<file path="config.mk">
export PLATFORM = asap7
export DESIGN_NAME = fft_stage_sequencer
export DESIGN_NICKNAME = d
export VERILOG_FILES = /design/src/rtl/fft_pkg.sv /design/src/rtl/fft_bf_addr_gen.sv /design/src/rtl/fft_stage_sequencer.sv
export SDC_FILE = /design/constraint.sdc
export NUM_CORES = 1
export LEC_CHECK = 0
export ABC_CLOCK_PERIOD_IN_PS = 691
export BUFFER_PORTS_ARGS = -buffer_cell BUFx2_ASAP7_75t_R
export CAP_MARGIN = 20
export CORE_UTILIZATION = 45
export CORNER = TC
export CTS_BUF_LIST = BUFx4_ASAP7_75t_R BUFx8_ASAP7_75t_R BUFx16f_ASAP7_75t_R
export DETAILED_ROUTE_END_ITERATION = 6
export GPL_TIMING_DRIVEN = 0
export PLACE_DENSITY = 0.71
export SYNTH_ARGS = -nofsm -noshare
export SYNTH_HDL_FRONTEND = slang
export SYNTH_SLANG_ARGS = --single-unit
export TNS_END_PERCENT = 5
</file>
<file path="constraint.sdc">
# times in ps, capacitances in fF
create_clock -name clk_i -period 691 [get_ports clk_i]
set_clock_uncertainty 5 [all_clocks]
set_input_delay 34.55 -clock clk_i [delete_from_list [all_inputs] [get_ports clk_i]]
set_output_delay 34.55 -clock clk_i [all_outputs]
set_load 2 [all_outputs]
</file>
<file path="src/rtl/fft_pkg.sv">
`default_nettype none
// ============================================================================
// Package     : fft_pkg
// Description : Shared sizing constants, sequencer state encoding, butterfly
//               op record and bit-reversal helper for the FFT sequencer.
// Revision    : 1.0 - initial release
// ============================================================================
package fft_pkg;

  localparam int N_POINTS = 8;
  localparam int LOG2N    = 3;
  localparam int TW_W     = LOG2N - 1;
  localparam int STAGE_W  = (LOG2N > 1) ? $clog2(LOG2N) : 1;

  typedef enum logic [2:0] {
    IDLE    = 3'd0,
    LOAD    = 3'd1,
    COMPUTE = 3'd2,
    WAIT    = 3'd3,
    DRAIN   = 3'd4
  } seq_state_t;

  typedef struct packed {
    logic [LOG2N-1:0] a;
    logic [LOG2N-1:0] b;
    logic [TW_W-1:0]  tw;
  } bf_op_t;

  function automatic logic [LOG2N-1:0] bitrev(input logic [LOG2N-1:0] x);
    logic [LOG2N-1:0] r;
    for (int i = 0; i < LOG2N; i++) r[i] = x[LOG2N-1-i];
    return r;
  endfunction

endpackage
`default_nettype wire

</file>
<file path="src/rtl/fft_bf_addr_gen.sv">
`default_nettype none
// ============================================================================
// Module      : fft_bf_addr_gen
// Description : Combinational radix-2 DIF butterfly addressing:
//               (stage, op index) -> {a, b, twiddle index}.
// Revision    : 1.0 - initial release
// ============================================================================
module fft_bf_addr_gen
  import fft_pkg::*;
(
  input  logic [STAGE_W-1:0] stage_i,
  input  logic [TW_W-1:0]    op_idx_i,
  output bf_op_t             op_o
);

  logic [LOG2N-1:0] w_span;
  logic [LOG2N-1:0] w_mask;
  logic [LOG2N-1:0] w_k;
  logic [LOG2N-1:0] w_pos;
  logic [LOG2N-1:0] w_a;

  // Spans are powers of two, so k%span and k/span reduce to masking.
  always_comb begin
    w_span  = LOG2N'(N_POINTS >> (int'(stage_i) + 1));
    w_mask  = w_span - 1'b1;
    w_k     = {1'b0, op_idx_i};
    w_pos   = w_k & w_mask;
    w_a     = ((w_k & ~w_mask) << 1) | w_pos;
    op_o.a  = w_a;
    op_o.b  = w_a | w_span;
    op_o.tw = TW_W'(w_pos << stage_i);
  end

endmodule
`default_nettype wire

</file>
<file path="src/rtl/fft_stage_sequencer.sv">
`default_nettype none
// ============================================================================
// Module      : fft_stage_sequencer
// Description : Load / compute / drain control for an in-place radix-2 DIF
//               FFT on one shared pipelined butterfly. Optional statistics
//               counters are built when FFT_SEQ_STATS_EN is defined.
// Revision    : 1.0 - initial release
// ============================================================================
module fft_stage_sequencer
  import fft_pkg::*;
#(
  parameter int DATA_WIDTH = 50,
  parameter int BF_LATENCY = 4
) (
  input  logic                  clk_i,
  input  logic                  rst_i,
  input  logic                  in_valid_i,
  input  logic [DATA_WIDTH-1:0] in_data_i,
  output logic                  in_ready_o,
  output logic                  buf_we_o,
  output logic [LOG2N-1:0]      buf_waddr_o,
  output logic [DATA_WIDTH-1:0] buf_wdata_o,
  output logic                  bf_valid_o,
  output logic [LOG2N-1:0]      bf_a_idx_o,
  output logic [LOG2N-1:0]      bf_b_idx_o,
  output logic [TW_W-1:0]       bf_tw_idx_o,
  output logic                  wb_we_o,
  output logic [LOG2N-1:0]      wb_a_idx_o,
  output logic [LOG2N-1:0]      wb_b_idx_o,
  output logic                  out_valid_o,
  output logic [LOG2N-1:0]      out_raddr_o,
  output logic                  out_last_o,
  input  logic                  out_ready_i,
  output logic                  busy_o
`ifdef FFT_SEQ_STATS_EN
  ,
  output logic [15:0]           frame_cnt_o,
  output logic [15:0]           stall_cnt_o
`endif
);

  localparam int WAIT_W = (BF_LATENCY > 1) ? $clog2(BF_LATENCY) : 1;
  localparam int WB_W   = 2 * LOG2N + 1;

  localparam logic [LOG2N-1:0]   c_cnt_last   = LOG2N'(N_POINTS - 1);
  localparam logic [TW_W-1:0]    c_op_last    = TW_W'(N_POINTS / 2 - 1);
  localparam logic [WAIT_W-1:0]  c_wait_last  = WAIT_W'(BF_LATENCY - 1);
  localparam logic [STAGE_W-1:0] c_stage_last = STAGE_W'(LOG2N - 1);

  seq_state_t         r_state;
  seq_state_t         w_state_nxt;
  logic [LOG2N-1:0]   r_load_cnt;
  logic [TW_W-1:0]    r_op_cnt;
  logic [STAGE_W-1:0] r_stage;
  logic [WAIT_W-1:0]  r_wait_cnt;
  logic [LOG2N-1:0]   r_drain_cnt;

  logic                  r_buf_we;
  logic [LOG2N-1:0]      r_buf_waddr;
  logic [DATA_WIDTH-1:0] r_buf_wdata;
  logic [WB_W-1:0]       r_wb [BF_LATENCY];

  logic   w_accept;
  logic   w_drain_hs;
  logic   w_drain_done;
  bf_op_t w_op;

  fft_bf_addr_gen u_addr_gen (
    .stage_i  (r_stage),
    .op_idx_i (r_op_cnt),
    .op_o     (w_op)
  );

  always_comb begin
    w_state_nxt  = r_state;
    in_ready_o   = (r_state == IDLE) || (r_state == LOAD);
    bf_valid_o   = (r_state == COMPUTE);
    out_valid_o  = (r_state == DRAIN);
    busy_o       = (r_state != IDLE);
    w_accept     = in_valid_i && in_ready_o;
    out_last_o   = out_valid_o && (r_drain_cnt == c_cnt_last);
    w_drain_hs   = out_valid_o && out_ready_i;
    w_drain_done = w_drain_hs && out_last_o;
    bf_a_idx_o   = bf_valid_o ? w_op.a  : '0;
    bf_b_idx_o   = bf_valid_o ? w_op.b  : '0;
    bf_tw_idx_o  = bf_valid_o ? w_op.tw : '0;
    out_raddr_o  = bitrev(r_drain_cnt);

    unique case (r_state)
      IDLE:    if (w_accept) w_state_nxt = LOAD;
      LOAD:    if (w_accept && (r_load_cnt == c_cnt_last)) w_state_nxt = COMPUTE;
      COMPUTE: if (r_op_cnt == c_op_last) w_state_nxt = WAIT;
      // The last write-back of a stage must land before the next stage reads.
      WAIT:    if (r_wait_cnt == c_wait_last)
                 w_state_nxt = (r_stage == c_stage_last) ? DRAIN : COMPUTE;
      DRAIN:   if (w_drain_done) w_state_nxt = IDLE;
      default: w_state_nxt = IDLE;
    endcase
  end

  // Counters are powers of two and wrap back to zero on their last step.
  always_ff @(posedge clk_i or posedge rst_i) begin
    if (rst_i) begin
      r_state     <= IDLE;
      r_load_cnt  <= '0;
      r_op_cnt    <= '0;
      r_stage     <= '0;
      r_wait_cnt  <= '0;
      r_drain_cnt <= '0;
      r_buf_we    <= 1'b0;
      r_buf_waddr <= '0;
      r_buf_wdata <= '0;
    end else begin
      r_state  <= w_state_nxt;
      r_buf_we <= w_accept;
      if (w_accept) begin
        r_buf_waddr <= r_load_cnt;
        r_buf_wdata <= in_data_i;
        r_load_cnt  <= r_load_cnt + 1'b1;
      end
      if (bf_valid_o) r_op_cnt <= r_op_cnt + 1'b1;
      if (r_state == WAIT) begin
        if (r_wait_cnt == c_wait_last) begin
          r_wait_cnt <= '0;
          r_stage    <= (r_stage == c_stage_last) ? '0 : r_stage + 1'b1;
        end else begin
          r_wait_cnt <= r_wait_cnt + 1'b1;
        end
      end
      if (w_drain_hs) r_drain_cnt <= r_drain_cnt + 1'b1;
    end
  end

  always_ff @(posedge clk_i or posedge rst_i) begin
    if (rst_i) begin
      for (int i = 0; i < BF_LATENCY; i++) r_wb[i] <= '0;
    end else begin
      r_wb[0] <= {bf_valid_o, bf_a_idx_o, bf_b_idx_o};
      for (int i = 1; i < BF_LATENCY; i++) r_wb[i] <= r_wb[i-1];
    end
  end

  assign buf_we_o    = r_buf_we;
  assign buf_waddr_o = r_buf_waddr;
  assign buf_wdata_o = r_buf_wdata;
  assign {wb_we_o, wb_a_idx_o, wb_b_idx_o} = r_wb[BF_LATENCY-1];

`ifdef FFT_SEQ_STATS_EN
  logic [15:0] r_frame_cnt;
  logic [15:0] r_stall_cnt;

  always_ff @(posedge clk_i or posedge rst_i) begin
    if (rst_i) begin
      r_frame_cnt <= '0;
      r_stall_cnt <= '0;
    end else begin
      if (w_drain_done) r_frame_cnt <= r_frame_cnt + 16'd1;
      if (out_valid_o && !out_ready_i && (r_stall_cnt != 16'hFFFF))
        r_stall_cnt <= r_stall_cnt + 16'd1;
    end
  end

  assign frame_cnt_o = r_frame_cnt;
  assign stall_cnt_o = r_stall_cnt;
`else
  // Statistics counters are not built in this configuration.
`endif

endmodule
`default_nettype wire

</file>
==> results of run 1 <==
registers in the layout, summed over array words and instances, names as in the netlist:
| name | flops |
|---|---|
| buf_we_o | 1 |
| r_op_cnt | 2 |
| r_load_cnt | 3 |
| r_state | 3 |
| r_wait_cnt | 2 |
| wb_a_idx_o | 3 |
| r_drain_cnt | 3 |
| r_wb | 21 |
| r_stage | 2 |
| buf_waddr_o | 3 |
| buf_wdata_o | 50 |
| wb_b_idx_o | 3 |
| wb_we_o | 1 |
layout by cell type (no fill, tap or decap), drive strengths merged:
master	instances
MAJ	1
OA211	5
OAI21	1
OA21	55
OR3	3
TIEHI	97
NOR2	5
DFFASRHQN	97
OR2	52
AND3	8
NAND2	9
XNOR2	6
AOI22	1
INV	101
AO32	1
BUF	267
AO21	7
AND2	8
OR4	3
XOR2	3
NOR3	1
power breakdown:
group	internal [mW]	leakage, nW	total, mW	switching (mW)
Sequential	0.271	17.2	0.301	0.0303
Combinational	0.210	40.2	0.391	0.181
Clock	0.0350	1.76	0.0859	0.0509
Total	0.516	59.1	0.779	0.262
timing repair:
item / 4_1_cts / 5_1_grt
endpoints found under the hold margin: 60 / 26
gates resized for setup: 0 / 0
hold buffers: 76 / 26
endpoints found under the setup margin: 0 / 0
setup buffers: 0 / 0
logic make-up (layout without fill, tap and decap cells):
kind of cell,count (synthesis),count (layout),share of synthesized area [%]
AOI/OAI and AO/OA,70,70,12.01
DFF,97,97,61.42
other,1,97,0.07306
xor gates and xnor gates,9,9,2.411
buffers and inverters,119,368,10.47
adders and majority gates,1,1,0.2192
and+or+nand+nor,89,89,13.40
how the worst min path moves through the flow:
| stage | endpoint | slack [ps] | start | depth (start not counted) |
|---|---|---|---|---|
| finish | buf_wdata_o[23]$_DFFE_PP0P_ | 3 | in_data_i[23] | 3 |
| global route | buf_wdata_o[23]$_DFFE_PP0P_ | 0.4 | in_data_i[23] | 3 |
| CTS | buf_wdata_o[14]$_DFFE_PP0P_ | 0.02 | in_data_i[14] | 3 |
| detailed placement | r_wb[11]$_DFF_PP0_ | 41 | rst_i | 2 |
| global placement | r_wb[8]$_DFF_PP0_ | 42 | r_wb[15]$_DFF_PP0_ | 1 |
| floorplan | buf_wdata_o[0]$_DFFE_PP0P_ | 40 | in_data_i[0] | 1 |
tightest hold or removal path: stages:
cell and delay [ps]:
BUFx2_ASAP7_75t_R 15, BUFx2_ASAP7_75t_R 17, OA21x2_ASAP7_75t_R 23
cell type report:
type                    count  area [um^2]  area share [%]
flip-flops and latches     97        36.77           42.84
repair buffers            234        17.79           20.72
multi-input cells         169        16.78           19.55
inverters                  98        4.330           5.045
tie cells                  97        4.243           4.943
well taps                  84        2.449           2.854
plain buffers              21        1.968           2.293
clock buffers              12        1.298           1.512
clock inverters             3       0.2041          0.2378
metrics by stage:
stage	hold WS, ps	util [%]	instances	setup WS, ps	power, mW
after floorplan	40.22	-	482	394.6	0.5847
after global placement	41.64	58.26	696	314.4	0.6796
after detailed placement	41.39	58.95	698	413.4	0.6859
after CTS	0.02393	64.35	789	337.6	0.7775
after global routing	0.3920	65.81	815	327.1	0.8081
final	3.496	65.81	815	339.1	0.7786
per-layer routing:
metal / part of all wire [%] / track usage, %
M6: 0 / 0
M7: 0 / 0
M3: 49 / 15.93
M4: 11 / 3.157
M5: 4.3 / 3.347
M2: 36 / 18.52
==> results by stage, run 1 <==
Drt:
- The total M4 wirelength after detailed routing is 138 um.
- The wire length per cell after detailed routing is 1.557 um.
- The average vias per placed instance is 5.447.
- The routed design has 1269 um of wire.
- In this run the remaining antenna-violating nets after routing total 0.
- After detailed routing, the wire length on M2 is 458 um.
- The length of routed M3 wiring is 618 um.
- For this run, design rule violations remaining after detail routing come to 0.
- The detailed router placed 4439 vias in this run.
- The number of search-and-repair iterations in the first detailed-routing pass is 3.
- After the first detailed-routing iteration, the DRC count stood at 84.

Flow run:
- The max-capacitance violation count is 0.

Setup path:
- STA classifies the critical path startpoint as a flip-flop.
- For flop-to-flop paths, the worst setup slack is 419 ps.
- The critical path ends at bf_tw_idx_o[1].
- The number of cells on the critical path is 5.
- In this design, the largest share of critical-path delay is due to simple AND/OR/NAND/NOR gates.
- Walking the worst path, the cells encountered are NAND2x1, NOR2x1, AND2x2, OA211x2, BUFx2.
- The worst register-to-register path ends at buf_waddr_o[0]$_DFFE_PP0P_.
- The worst register-to-register path has a depth of 7.
- The highest fanout seen on the critical path is 8.
- Data arrives at the worst endpoint at 312 ps.
- The endpoint kind of the worst setup timing path is a primary output.
- The launch instance of the worst register-to-register path is r_state[2]$_DFFE_PP0P_.
- The buffers plus inverters on the worst setup path is 1.
- STA puts the critical path data required time at 651 ps.
- In this run the worst setup path begins at r_state[2]$_DFFE_PP0P_.
- By startpoint and endpoint, the worst setup path is classified as reg2out.
- The standard cell with the maximum stage delay on the critical path is DFFASRHQNx1_ASAP7_75t_R.
- For this run, the slowest stage of the critical path takes 85 ps.

Logic synthesis:
- For this run, the number of Yosys warnings is 1.
- In the post-synthesis netlist, the biggest area contributors are DFFASRHQNx1_ASAP7_75t_R 61%, OA21x2_ASAP7_75t_R 9.4%, OR2x2_ASAP7_75t_R 7.6%.
- For this run, the register share of the synthesized area comes to 61.42%.
- Among all flip-flop cells after synthesis, the most frequent one is DFFASRHQNx1_ASAP7_75t_R.
- The count of cell types in the netlist is 27.
- The mapped cell area is 59.87 um^2.
- The number of storage elements in the synthesis netlist is 97.
- The gate count after technology mapping is 386.
- The synthesized area per cell is 0.1551 um^2.
- Sorting the synthesized cells by how often they occur yields 97 x DFFASRHQNx1_ASAP7_75t_R, 97 x INVx1_ASAP7_75t_R, 55 x OA21x2_ASAP7_75t_R.
- The share of flip-flops with an asynchronous set or reset after synthesis is 100.0%.
- Summed over its instances, the top area cell type makes up 61.42% of the synthesized netlist area.
- Of all cell types, the one taking the most synthesized area is DFFASRHQNx1_ASAP7_75t_R.

Layout:
- The number of diodes added for antenna fixing is 0.
- The final design area excluding fillers is 85.83 um^2.
- The filler cell count in the final layout is 651.
- The number of nets at the end of the flow is 781.
- The fraction of final layout cells with drive strength greater than 1 is 55.13%.
- Compared with the post-synthesis result, the final layout area differs by 43.38%.

Hold path:
- The class of the worst hold path is in2reg.

Floorplanning:
- The top-level port count is 131.
- The core region is 130.4 um^2.
- The chip height is 13.53 um.
- The die outline area is 183.2 um^2.
- The initial standard-cell utilization of the core is 45.90%.
- In this run the horizontal extent of the chip is 13.53 um.
- The number of placement rows is 42.

Placement:
- The post-DP HPWL is 865.1 um.
- The routability congestion estimate from global placement is 0.5579.
- The number of buffers added on ports is 130.
- Once placement finished, the instance area stood at 76.89 um^2.

Clock network:
- TritonCTS built the clock tree.
- The buffer cell driving the clock tree root is BUFx4_ASAP7_75t_R.
- The buffer depth of the longest clock path is 2.
- The number of clock buffers inserted by TritonCTS is 9.
- The clock latency of the later-clocked register in the worst-skew pair is 64 ps.
- The clock tree synthesis step divided the H-tree into 3 levels.
- The clock transition at the register clock pins on the worst setup and hold paths after CTS is 25 ps.
- Counting every sink on the clock net gives 97.

Timing:
- At the pin with the least slew margin, the transition time is 62.44 ps.
- Of the available clock period, the critical path in the final layout requires 50.92%.
- For the final routed database, the setup TNS stands at 0 ps.
- The upper clock frequency limit is 2842 MHz.
- The max-slew violation total from the final report is 0.
- The hold violation total from the final report came to 0.
- Setup repair after global routing left no endpoint under its margin.
- The worst max-slew margin expressed relative to the limit is 80.49%.
- The number of setup violations in the final report is 0.
- The routed design could run at a clock period as short as 351.9 ps.

Power and ir drop:
- The leakage power summed over all cells is 59.13 nW.
- The power density over the cells is 9071 nW/um^2.
- The highest ir drop seen on vdd is 3.240 mV.

GRT:
- The global route total overflow is 0.
- Global routing used 8.275% of the available tracks.
- Entering global routing, the biggest net connects 45 pins.
- The first global-routing pass estimated 1923 um of wire.
- The number of global-route vias before repair is 4161.

Status:
- The run finished with clean final reports.
Power figures use the tool's default switching activity.
==> run 2, diff against run 1 <==
--- a/config.mk
+++ b/config.mk
@@ -5,7 +5,8 @@
 export SDC_FILE = /design/constraint.sdc
 export NUM_CORES = 1
 export LEC_CHECK = 0
-export ABC_CLOCK_PERIOD_IN_PS = 691
+export ABC_AREA = 1
+export ABC_CLOCK_PERIOD_IN_PS = 340
 export BUFFER_PORTS_ARGS = -buffer_cell BUFx2_ASAP7_75t_R
 export CAP_MARGIN = 20
 export CORE_UTILIZATION = 45
==> constraint.sdc (replaced) <==
# times in ps, capacitances in fF
create_clock -name clk_i -period 340 [get_ports clk_i]
set_clock_uncertainty 5 [all_clocks]
set_input_delay 17 -clock clk_i [delete_from_list [all_inputs] [get_ports clk_i]]
set_output_delay 17 -clock clk_i [all_outputs]
set_load 2 [all_outputs]
==> run 2 against run 1 <==
  * Critical path depth rose by 1
  * Sequential cell count did not move
  * Clock power rose by 120%
  * Register-to-register slack got worse by 360 ps
  * Sequential share of layout area fell by 2.3 points
  * Design area rose by 5.7%
  * Hold slack got worse by 0.96 ps
  * Via count rose by 5.6%
  * Sequential power rose by 110%
  * Total power rose by 110%
  * Critical endpoint unchanged
  * Largest cell class unchanged
==> results by stage, run 2 <==
Clock network:
- In this run the number of H-tree levels came out at 3.
- The buffer depth of the longest clock path is 2.
- The number of clock sinks is 97.
- Clock-pin slew was measured on the worst setup and hold paths at 30 ps.
- TritonCTS built the clock tree.
- The clock reaches the later pin of the worst-skew pair after 67 ps.
- The buffer cell driving the clock tree root is BUFx4_ASAP7_75t_R.
- The number of clock buffers inserted by TritonCTS is 9.

Logic synthesis:
- The portion of the post-synthesis area used by sequential elements is 61.21%.
- Sorting the synthesized cells by area gives the leading types as DFFASRHQNx1_ASAP7_75t_R 61%, NOR2x1_ASAP7_75t_R 9.6%, AO21x1_ASAP7_75t_R 8.6%.
- By count the netlist is led by 103 x INVx1_ASAP7_75t_R, 97 x DFFASRHQNx1_ASAP7_75t_R, 66 x NOR2x1_ASAP7_75t_R.
- In this run the biggest area consumer among cell types represents 61.21% of the synthesized area.
- A synthesized cell averages 0.1498 um^2.
- The synthesis warning total is 1.
- The mapped netlist covers 60.07 um^2.
- The count of cell types in the netlist is 24.
- The cell with the most instances after synthesis is INVx1_ASAP7_75t_R.
- The number of storage elements in the synthesis netlist is 97.
- The share of flip-flops with an asynchronous set or reset after synthesis is 100.0%.
- For this run, the leading register cell type out of synthesis is DFFASRHQNx1_ASAP7_75t_R.
- The gate count after technology mapping is 401.
- The synthesized design spends more area on one cell type than any other, namely DFFASRHQNx1_ASAP7_75t_R.

Layout:
- In the final layout, the share of cells above drive strength 1 is 44.22%.
- The post-synthesis to final-layout area growth is 51.09%.
- The number of flip-flops in the largest register is 50.
- The library cell used most frequently in the layout, excluding fill and tap cells, is BUFx2_ASAP7_75t_R.
- The final design area excluding fillers is 90.76 um^2.
- The library cells used most frequently in the layout, excluding fill and tap cells, are 295 x BUFx2_ASAP7_75t_R, 101 x INVx1_ASAP7_75t_R, 97 x DFFASRHQNx1_ASAP7_75t_R, 97 x TIEHIx1_ASAP7_75t_R, 66 x NOR2x1_ASAP7_75t_R.
- The non-filler instance count after layout is 889.
- The number of diodes added for antenna fixing is 0.
- The final layout contains 854 nets.

Floorplanning:
- The placeable core area is 130.4 um^2.
- The top-level port count is 131.
- The die outline area is 183.7 um^2.
- The initial standard-cell utilization of the core is 46.05%.
- The die is 13.55 um tall.
- The number of placement rows is 42.
- The width of the die is 13.55 um.

Timing:
- The shortest clock period the worst path allows after layout is 332.0 ps.
- At the pin with the least slew margin, the transition time is 75.34 ps.
- The setup TNS is 0 ps.
- The worst max-slew margin expressed relative to the limit is 76.46%.
- The max-slew violation total from the final report is 0.
- The minimum hold slack is 2.540 ps.
- In the post-route analysis, the smallest setup slack over all paths is 8.017 ps.
- Static timing analysis puts the maximum clock frequency at 3012 MHz.
- The final clock period utilization by the worst path is 97.64%.
- Setup repair after global routing could not meet its margin everywhere.
- The hold violation total from the final report is 0.
- Setup violations remaining at the end of the flow were counted as 0.

Placement:
- The worst slack after detailed placement is 64.38 ps.
- The placed instances occupy a cell area of 77.10 um^2.
- The routability congestion estimate from global placement is 0.5484.
- The number of cells in the design after placement is 713.
- The number of buffers added on ports is 130.
- The HPWL after detailed placement is 831.7 um.

GRT:
- The first global-routing pass estimated 2031 um of wire.
- The number of global-route vias before repair is 4671.
- In the global route stage, overall resource usage came out at 8.567%.
- The total overflow left after global routing is 0.
- The pin count of the biggest net entering global routing is 47.

Power and ir drop:
- The highest ir drop seen on vdd is 6.928 mV.
- In this run the power density over the cells is 17650 nW/um^2.
- For this design the static power due to leakage is 60.44 nW.

Drt:
- The number of search-and-repair iterations in the first detailed-routing pass is 4.
- The first-iteration detailed-routing DRC count is 99.
- The sum of routed wire length over all layers is 1256 um.
- The count of nets left with antenna violations once routing finished came out at 0.
- The routed layout has 4688 vias.
- The average vias per placed instance is 5.273.
- After detailed routing, the average wire length per cell comes to 1.413 um.
- The DRC violation count after routing is 0.

Status:
- The flow ran to the end, and the final reports show no timing, DRC or antenna violations.

Setup path:
- The endpoint kind of the worst setup timing path is a primary output.
- In this run the worst path has a maximum fanout of 11.
- By startpoint and endpoint, the worst setup path is classified as reg2out.
- The signal on the critical path passes through NAND2x1, NOR2x1, BUFx3, AND2x2, AO32x1, BUFx2.
- The worst setup slack for register-to-register paths is 56 ps.
- The slowest stage of the critical path is the DFFASRHQNx1_ASAP7_75t_R cell.
- The required time at the endpoint of the critical path is 318 ps.
- The longest individual stage delay on the worst path is 79 ps.
- The startpoint type of the worst setup path is a flip-flop.
- The arrival time of the worst setup path is 310 ps.

Hold path:
- The min-delay analysis places its worst path in the category in2reg.

Flow run:
- Max-cap violations in this run came to 0.
-- run 2: cell types whose count changed in the layout (fill, tap and decap cells not counted), moves of 4 or more --
cell                 delta
BUFx2_ASAP7_75t_R      +48
NAND2x1_ASAP7_75t_R     +6
OR2x2_ASAP7_75t_R      -51
AND3x1_ASAP7_75t_R      -4
NOR2x1_ASAP7_75t_R     +61
AO21x1_ASAP7_75t_R     +52
OA21x2_ASAP7_75t_R     -53
XNOR2x2_ASAP7_75t_R     -6
NOR2x2_ASAP7_75t_R      +4
BUFx3_ASAP7_75t_R      +10
INVx1_ASAP7_75t_R       +5
-- run 2: cell families (layout without fill, tap and decap cells) --
| kind of cell | count (synthesis) | after routing | synth area share (%) |
|---|---|---|---|
| xor gates and xnor gates | 6 | 6 | 1.602 |
| buffers and inverters | 126 | 434 | 10.63 |
| and+or+nand+nor | 100 | 100 | 15.41 |
| other | 1 | 97 | 0.07282 |
| AOI/OAI and AO/OA | 71 | 71 | 11.07 |
| DFF | 97 | 97 | 61.21 |
-- run 2: area by class of cell --
cell class,instances,area [um^2]
buffer,19,1.648
clock buffer,10,1.094
clock inverter,6,0.8311
fill,606,39.67
inverter,107,4.782
multi-input combinational,177,16.87
sequential,97,36.77
tap,84,2.449
tie,97,4.243
timing repair buffer,292,22.07
-- run 2: repair_timing --
| item | CTS | global route |
|---|---|---|
| setup endpoints to repair | 4 | 4 |
| hold endpoints to repair | 151 | 3 |
| setup buffers | 1 | 3 |
| hold buffers | 147 | 9 |
| pin swaps | 0 | 1 |
| gates resized for setup | 0 | 1 |
-- run 2: critical path: cells and delay by family (launching register included) --
kind / cells / cell delay (ps)
flops: 1 / 79
compound gates: 1 / 29
simple gates: 3 / 79
buf+inv: 2 / 55
-- run 2: report_power, final --
| part | internal, mW | switching, mW | leakage, nW |
|---|---|---|---|
| combinational | 0.415 | 0.375 | 42.1 |
| sequential | 0.526 | 0.0939 | 16.3 |
| clock | 0.0691 | 0.123 | 2.08 |
-- run 2: metrics by stage --
stage / power (mW) / util [%]
after floorplan: 1.097 / -
after global placement: 1.279 / 58.42
after detailed placement: 1.292 / 59.11
after CTS: 1.585 / 68.87
after global routing: 1.665 / 69.58
final: 1.602 / 69.58
-- run 2: path summary, 6_finish.rpt --
| kind | start | endpoint | cells after the start |
|---|---|---|---|
| min in group asynchronous | rst_i | buf_we_o$_DFF_PP0_ | 5 |
| setup / recovery | r_state[0]$_DFFE_PP0P_ | bf_tw_idx_o[1] | 6 |
| max in group asynchronous | rst_i | buf_wdata_o[45]$_DFFE_PP0P_ | 5 |
| hold reg to reg | r_wb[13]$_DFF_PP0_ | wb_we_o$_DFF_PP0_ | 1 |
| hold / removal | in_valid_i | r_state[1]$_DFFE_PP0P_ | 5 |
| setup reg to reg | r_state[1]$_DFFE_PP0P_ | buf_wdata_o[6]$_DFFE_PP0P_ | 6 |
-- run 2: layer usage --
metal  GRT usage (%)  routed length (um)
M6                 0                   0
M5             2.932                  66
M4             3.754                 134
M7                 0                   0
M2             16.85                 404
M3             18.45                 650
==> run 3, diff against run 2 <==
--- a/config.mk
+++ b/config.mk
@@ -15,6 +15,7 @@
 export DETAILED_ROUTE_END_ITERATION = 6
 export GPL_TIMING_DRIVEN = 0
 export PLACE_DENSITY = 0.71
+export SKIP_CTS_REPAIR_TIMING = 1
 export SYNTH_ARGS = -nofsm -noshare
 export SYNTH_HDL_FRONTEND = slang
 export SYNTH_SLANG_ARGS = --single-unit
==> constraint.sdc (replaced) <==
# times in ps, capacitances in fF
create_clock -name clk_i -period 340 [get_ports clk_i]
set_clock_uncertainty 5 [all_clocks]
set_input_delay 68 -clock clk_i [delete_from_list [all_inputs] [get_ports clk_i]]
set_output_delay 68 -clock clk_i [all_outputs]
set_load 2 [all_outputs]
==> run 3 against run 2 <==
  * The flow now finishes with violations (setup timing)
  * Sequential power about the same
  * Register-to-register slack improved by 17 ps
  * Global-route usage is 1.2 points lower
  * Combinational power down 13%
==> results by stage, run 3 (same netlist as run 2, synthesis figures left out) <==
Clock network:
- The buffer cell driving the clock tree root is BUFx4_ASAP7_75t_R.
- The number of clock buffers inserted by TritonCTS is 9.
- Clock latency on the worst-skew pair, taken at its later pin, is 66 ps.
- The buffer depth of the longest clock path is 2.
- The clock tree from TritonCTS is done.
- The clock tree synthesis step divided the H-tree into 3 levels.
- The number of clock sinks is 97.
- Clock-pin slew was measured on the worst setup and hold paths at 29 ps.

Timing:
- Setup violations remaining at the end of the flow were counted as 10.
- The shortest clock period the worst path allows after layout is 375.0 ps.
- The setup TNS is -187.9 ps.
- Setup repair after global routing could not meet its margin everywhere.
- The hold violation total from the final report is 0.
- The smallest setup slack after layout is -35.00 ps.
- The worst max-slew margin expressed relative to the limit is 75.37%.
- The final critical path takes up 110.3% of the cycle.
- At the pin with the least slew margin, the transition time is 78.82 ps.
- The upper clock frequency limit is 2667 MHz.
- The max-slew violation total from the final report was 0.

Setup path:
- STA puts the critical path data required time at 267 ps.
- The highest fanout seen on the critical path is 4.
- Data arrives at the worst endpoint at 302 ps.
- On the worst path, the slowest cell contributes a delay of 78 ps.
- The startpoint type of the worst setup path is a flip-flop.
- The slowest stage of the critical path is the DFFASRHQNx1_ASAP7_75t_R cell.
- The worst setup path is of the reg2out kind.
- STA classifies the critical path endpoint as a primary output.
- The critical path goes through NAND2x1, NOR2x1, OA211x2, AO21x1, BUFx3.

Layout:
- The library cell used most frequently in the layout, excluding fill and tap cells, is BUFx2_ASAP7_75t_R.
- After routing the design area is 80.13 um^2.
- For this run, the post-layout net count is 705.
- Summing all flip-flop and latch instances after layout gives 36.77 um^2.
- In the final layout, the multi-input gates occupy 16.87 um^2.
- For this run, the share of the core covered by cells in the final layout is 61.44%.
- Cells with a size suffix above 1 make up 31.55% of the layout.
- The number of flip-flops in the largest register is 50.
- Leaving out fill and tap cells, the most frequent cells in the layout are 134 x BUFx2_ASAP7_75t_R, 101 x INVx1_ASAP7_75t_R, 97 x DFFASRHQNx1_ASAP7_75t_R, 97 x TIEHIx1_ASAP7_75t_R, 66 x NOR2x1_ASAP7_75t_R.
- Relative to the synthesized area, the layout overhead comes to 33.40%.
- The number of diodes added for antenna fixing is 0.
- After filler insertion, the fill cell instance count of the layout stands at 700.

GRT:
- The pin count of the biggest net entering global routing is 47.
- The number of global-route vias before repair was 3890.
- After global routing the overflow that remains totals 0.
- Global routing consumed, over all layers together, 7.389% of the routing resources.
- The global-route wire length before repair is 1733 um.

Floorplanning:
- Row generation in the floorplan step produced 42 rows.
- In this run the vertical extent of the chip is 13.55 um.
- The die outline area is 183.7 um^2.
- The width of the die is 13.55 um.
- The initial standard-cell utilization of the core is 46.05%.
- The placeable core area is 130.4 um^2.
- For this design the top-level I/O count stands at 131.

Power and ir drop:
- The design draws 1.500 mW.
- Dividing total power by cell area gives a power density of 18710 nW/um^2.
- The worst-case IR drop observed on VDD is 6.168 mV.
- The analysis attributes to cell leakage a power of 50.74 nW.

Drt:
- Using the TritonRoute via totals, the vias-per-cell ratio works out to 5.378.
- The first-iteration detailed-routing DRC count is 112.
- Summed over all layers, the routed wires come to 1085 um.
- The wire length per cell after detailed routing is 1.466 um.
- The post-route antenna net violation count is 0.
- The number of search-and-repair iterations in the first detailed-routing pass is 4.
- The DRC violation count after routing is 0.
- Across all layers, the routed design uses 3980 vias.

Placement:
- The post-DP HPWL is 831.7 um.
- At the end of routability-driven placement, the weighted congestion stood at 0.5484.
- The instance area after placement is 77.10 um^2.
- The number of buffers added on ports is 130.

Status:
- The final reports fail on setup timing.
- The flow ran to the end, but the final reports show violations.

Flow run:
- The max-capacitance violation count is 0.

Hold path:
- The class of the worst hold path is in2reg.
## run 3: cell count changes in the layout (fill, tap and decap cells not counted), sizes merged
| cell | previous run | this run |
|---|---|---|
| BUF | 321 | 172 |
## run 3: final timing paths
kind / from / to / slack, ps / cells past startpoint
min reg2reg: r_wb[13]$_DFF_PP0_ / wb_we_o$_DFF_PP0_ / 35 / 1
min: out_ready_i / r_drain_cnt[2]$_DFFE_PP0P_ / 6 / 2
max: r_state[0]$_DFFE_PP0P_ / bf_b_idx_o[2] / -35 / 5
max reg2reg: r_state[1]$_DFFE_PP0P_ / buf_wdata_o[14]$_DFFE_PP0P_ / 73 / 5
max in group asynchronous: rst_i / buf_wdata_o[36]$_DFFE_PP0P_ / 241 / 4
min in group asynchronous: rst_i / buf_we_o$_DFF_PP0_ / 14 / 3
## run 3: critical path, delay by kind of cell, from the launching register on
family          cells  cell delay, ps
compound gates      2              77
buf+inv             1              21
flops               1              78
simple gates        2              59
## run 3: area by class of cell
class	instances	area share [%]
sequential	97	45.89
multi-input combinational	177	21.05
timing repair buffer	144	14.32
inverter	107	5.968
tie	97	5.295
tap	84	3.057
buffer	18	2.020
clock buffer	10	1.365
clock inverter	6	1.037
## run 3: power by group
part,total [mW],switching (mW),internal (mW),leakage [nW]
registers,0.618,0.0926,0.526,16.3
clock network,0.191,0.121,0.0691,2.08
logic,0.691,0.345,0.346,32.4
## run 3: stage by stage
stage                     worst slack (ps)  hold slack, ps  std cells
after global placement              -70.97           41.62        711
after global routing                -47.46           2.255        740
after CTS                           -63.66          -4.256        729
after floorplan                      10.15           41.63        497
final                               -35.00           6.199        740
after detailed placement             13.38           41.91        713
## run 3: per-layer routing
| metal | track usage (%) | vias to the layer above | routed length (um) |
|---|---|---|---|
| M3 | 14.32 | 229 | 511 |
| M6 | 0 | 0 | 0 |
| M5 | 3.555 | 0 | 79 |
| M2 | 15.14 | 2104 | 375 |
| M1 | - | 1567 | - |
| M4 | 3.687 | 80 | 118 |
| M7 | 0 | - | 0 |
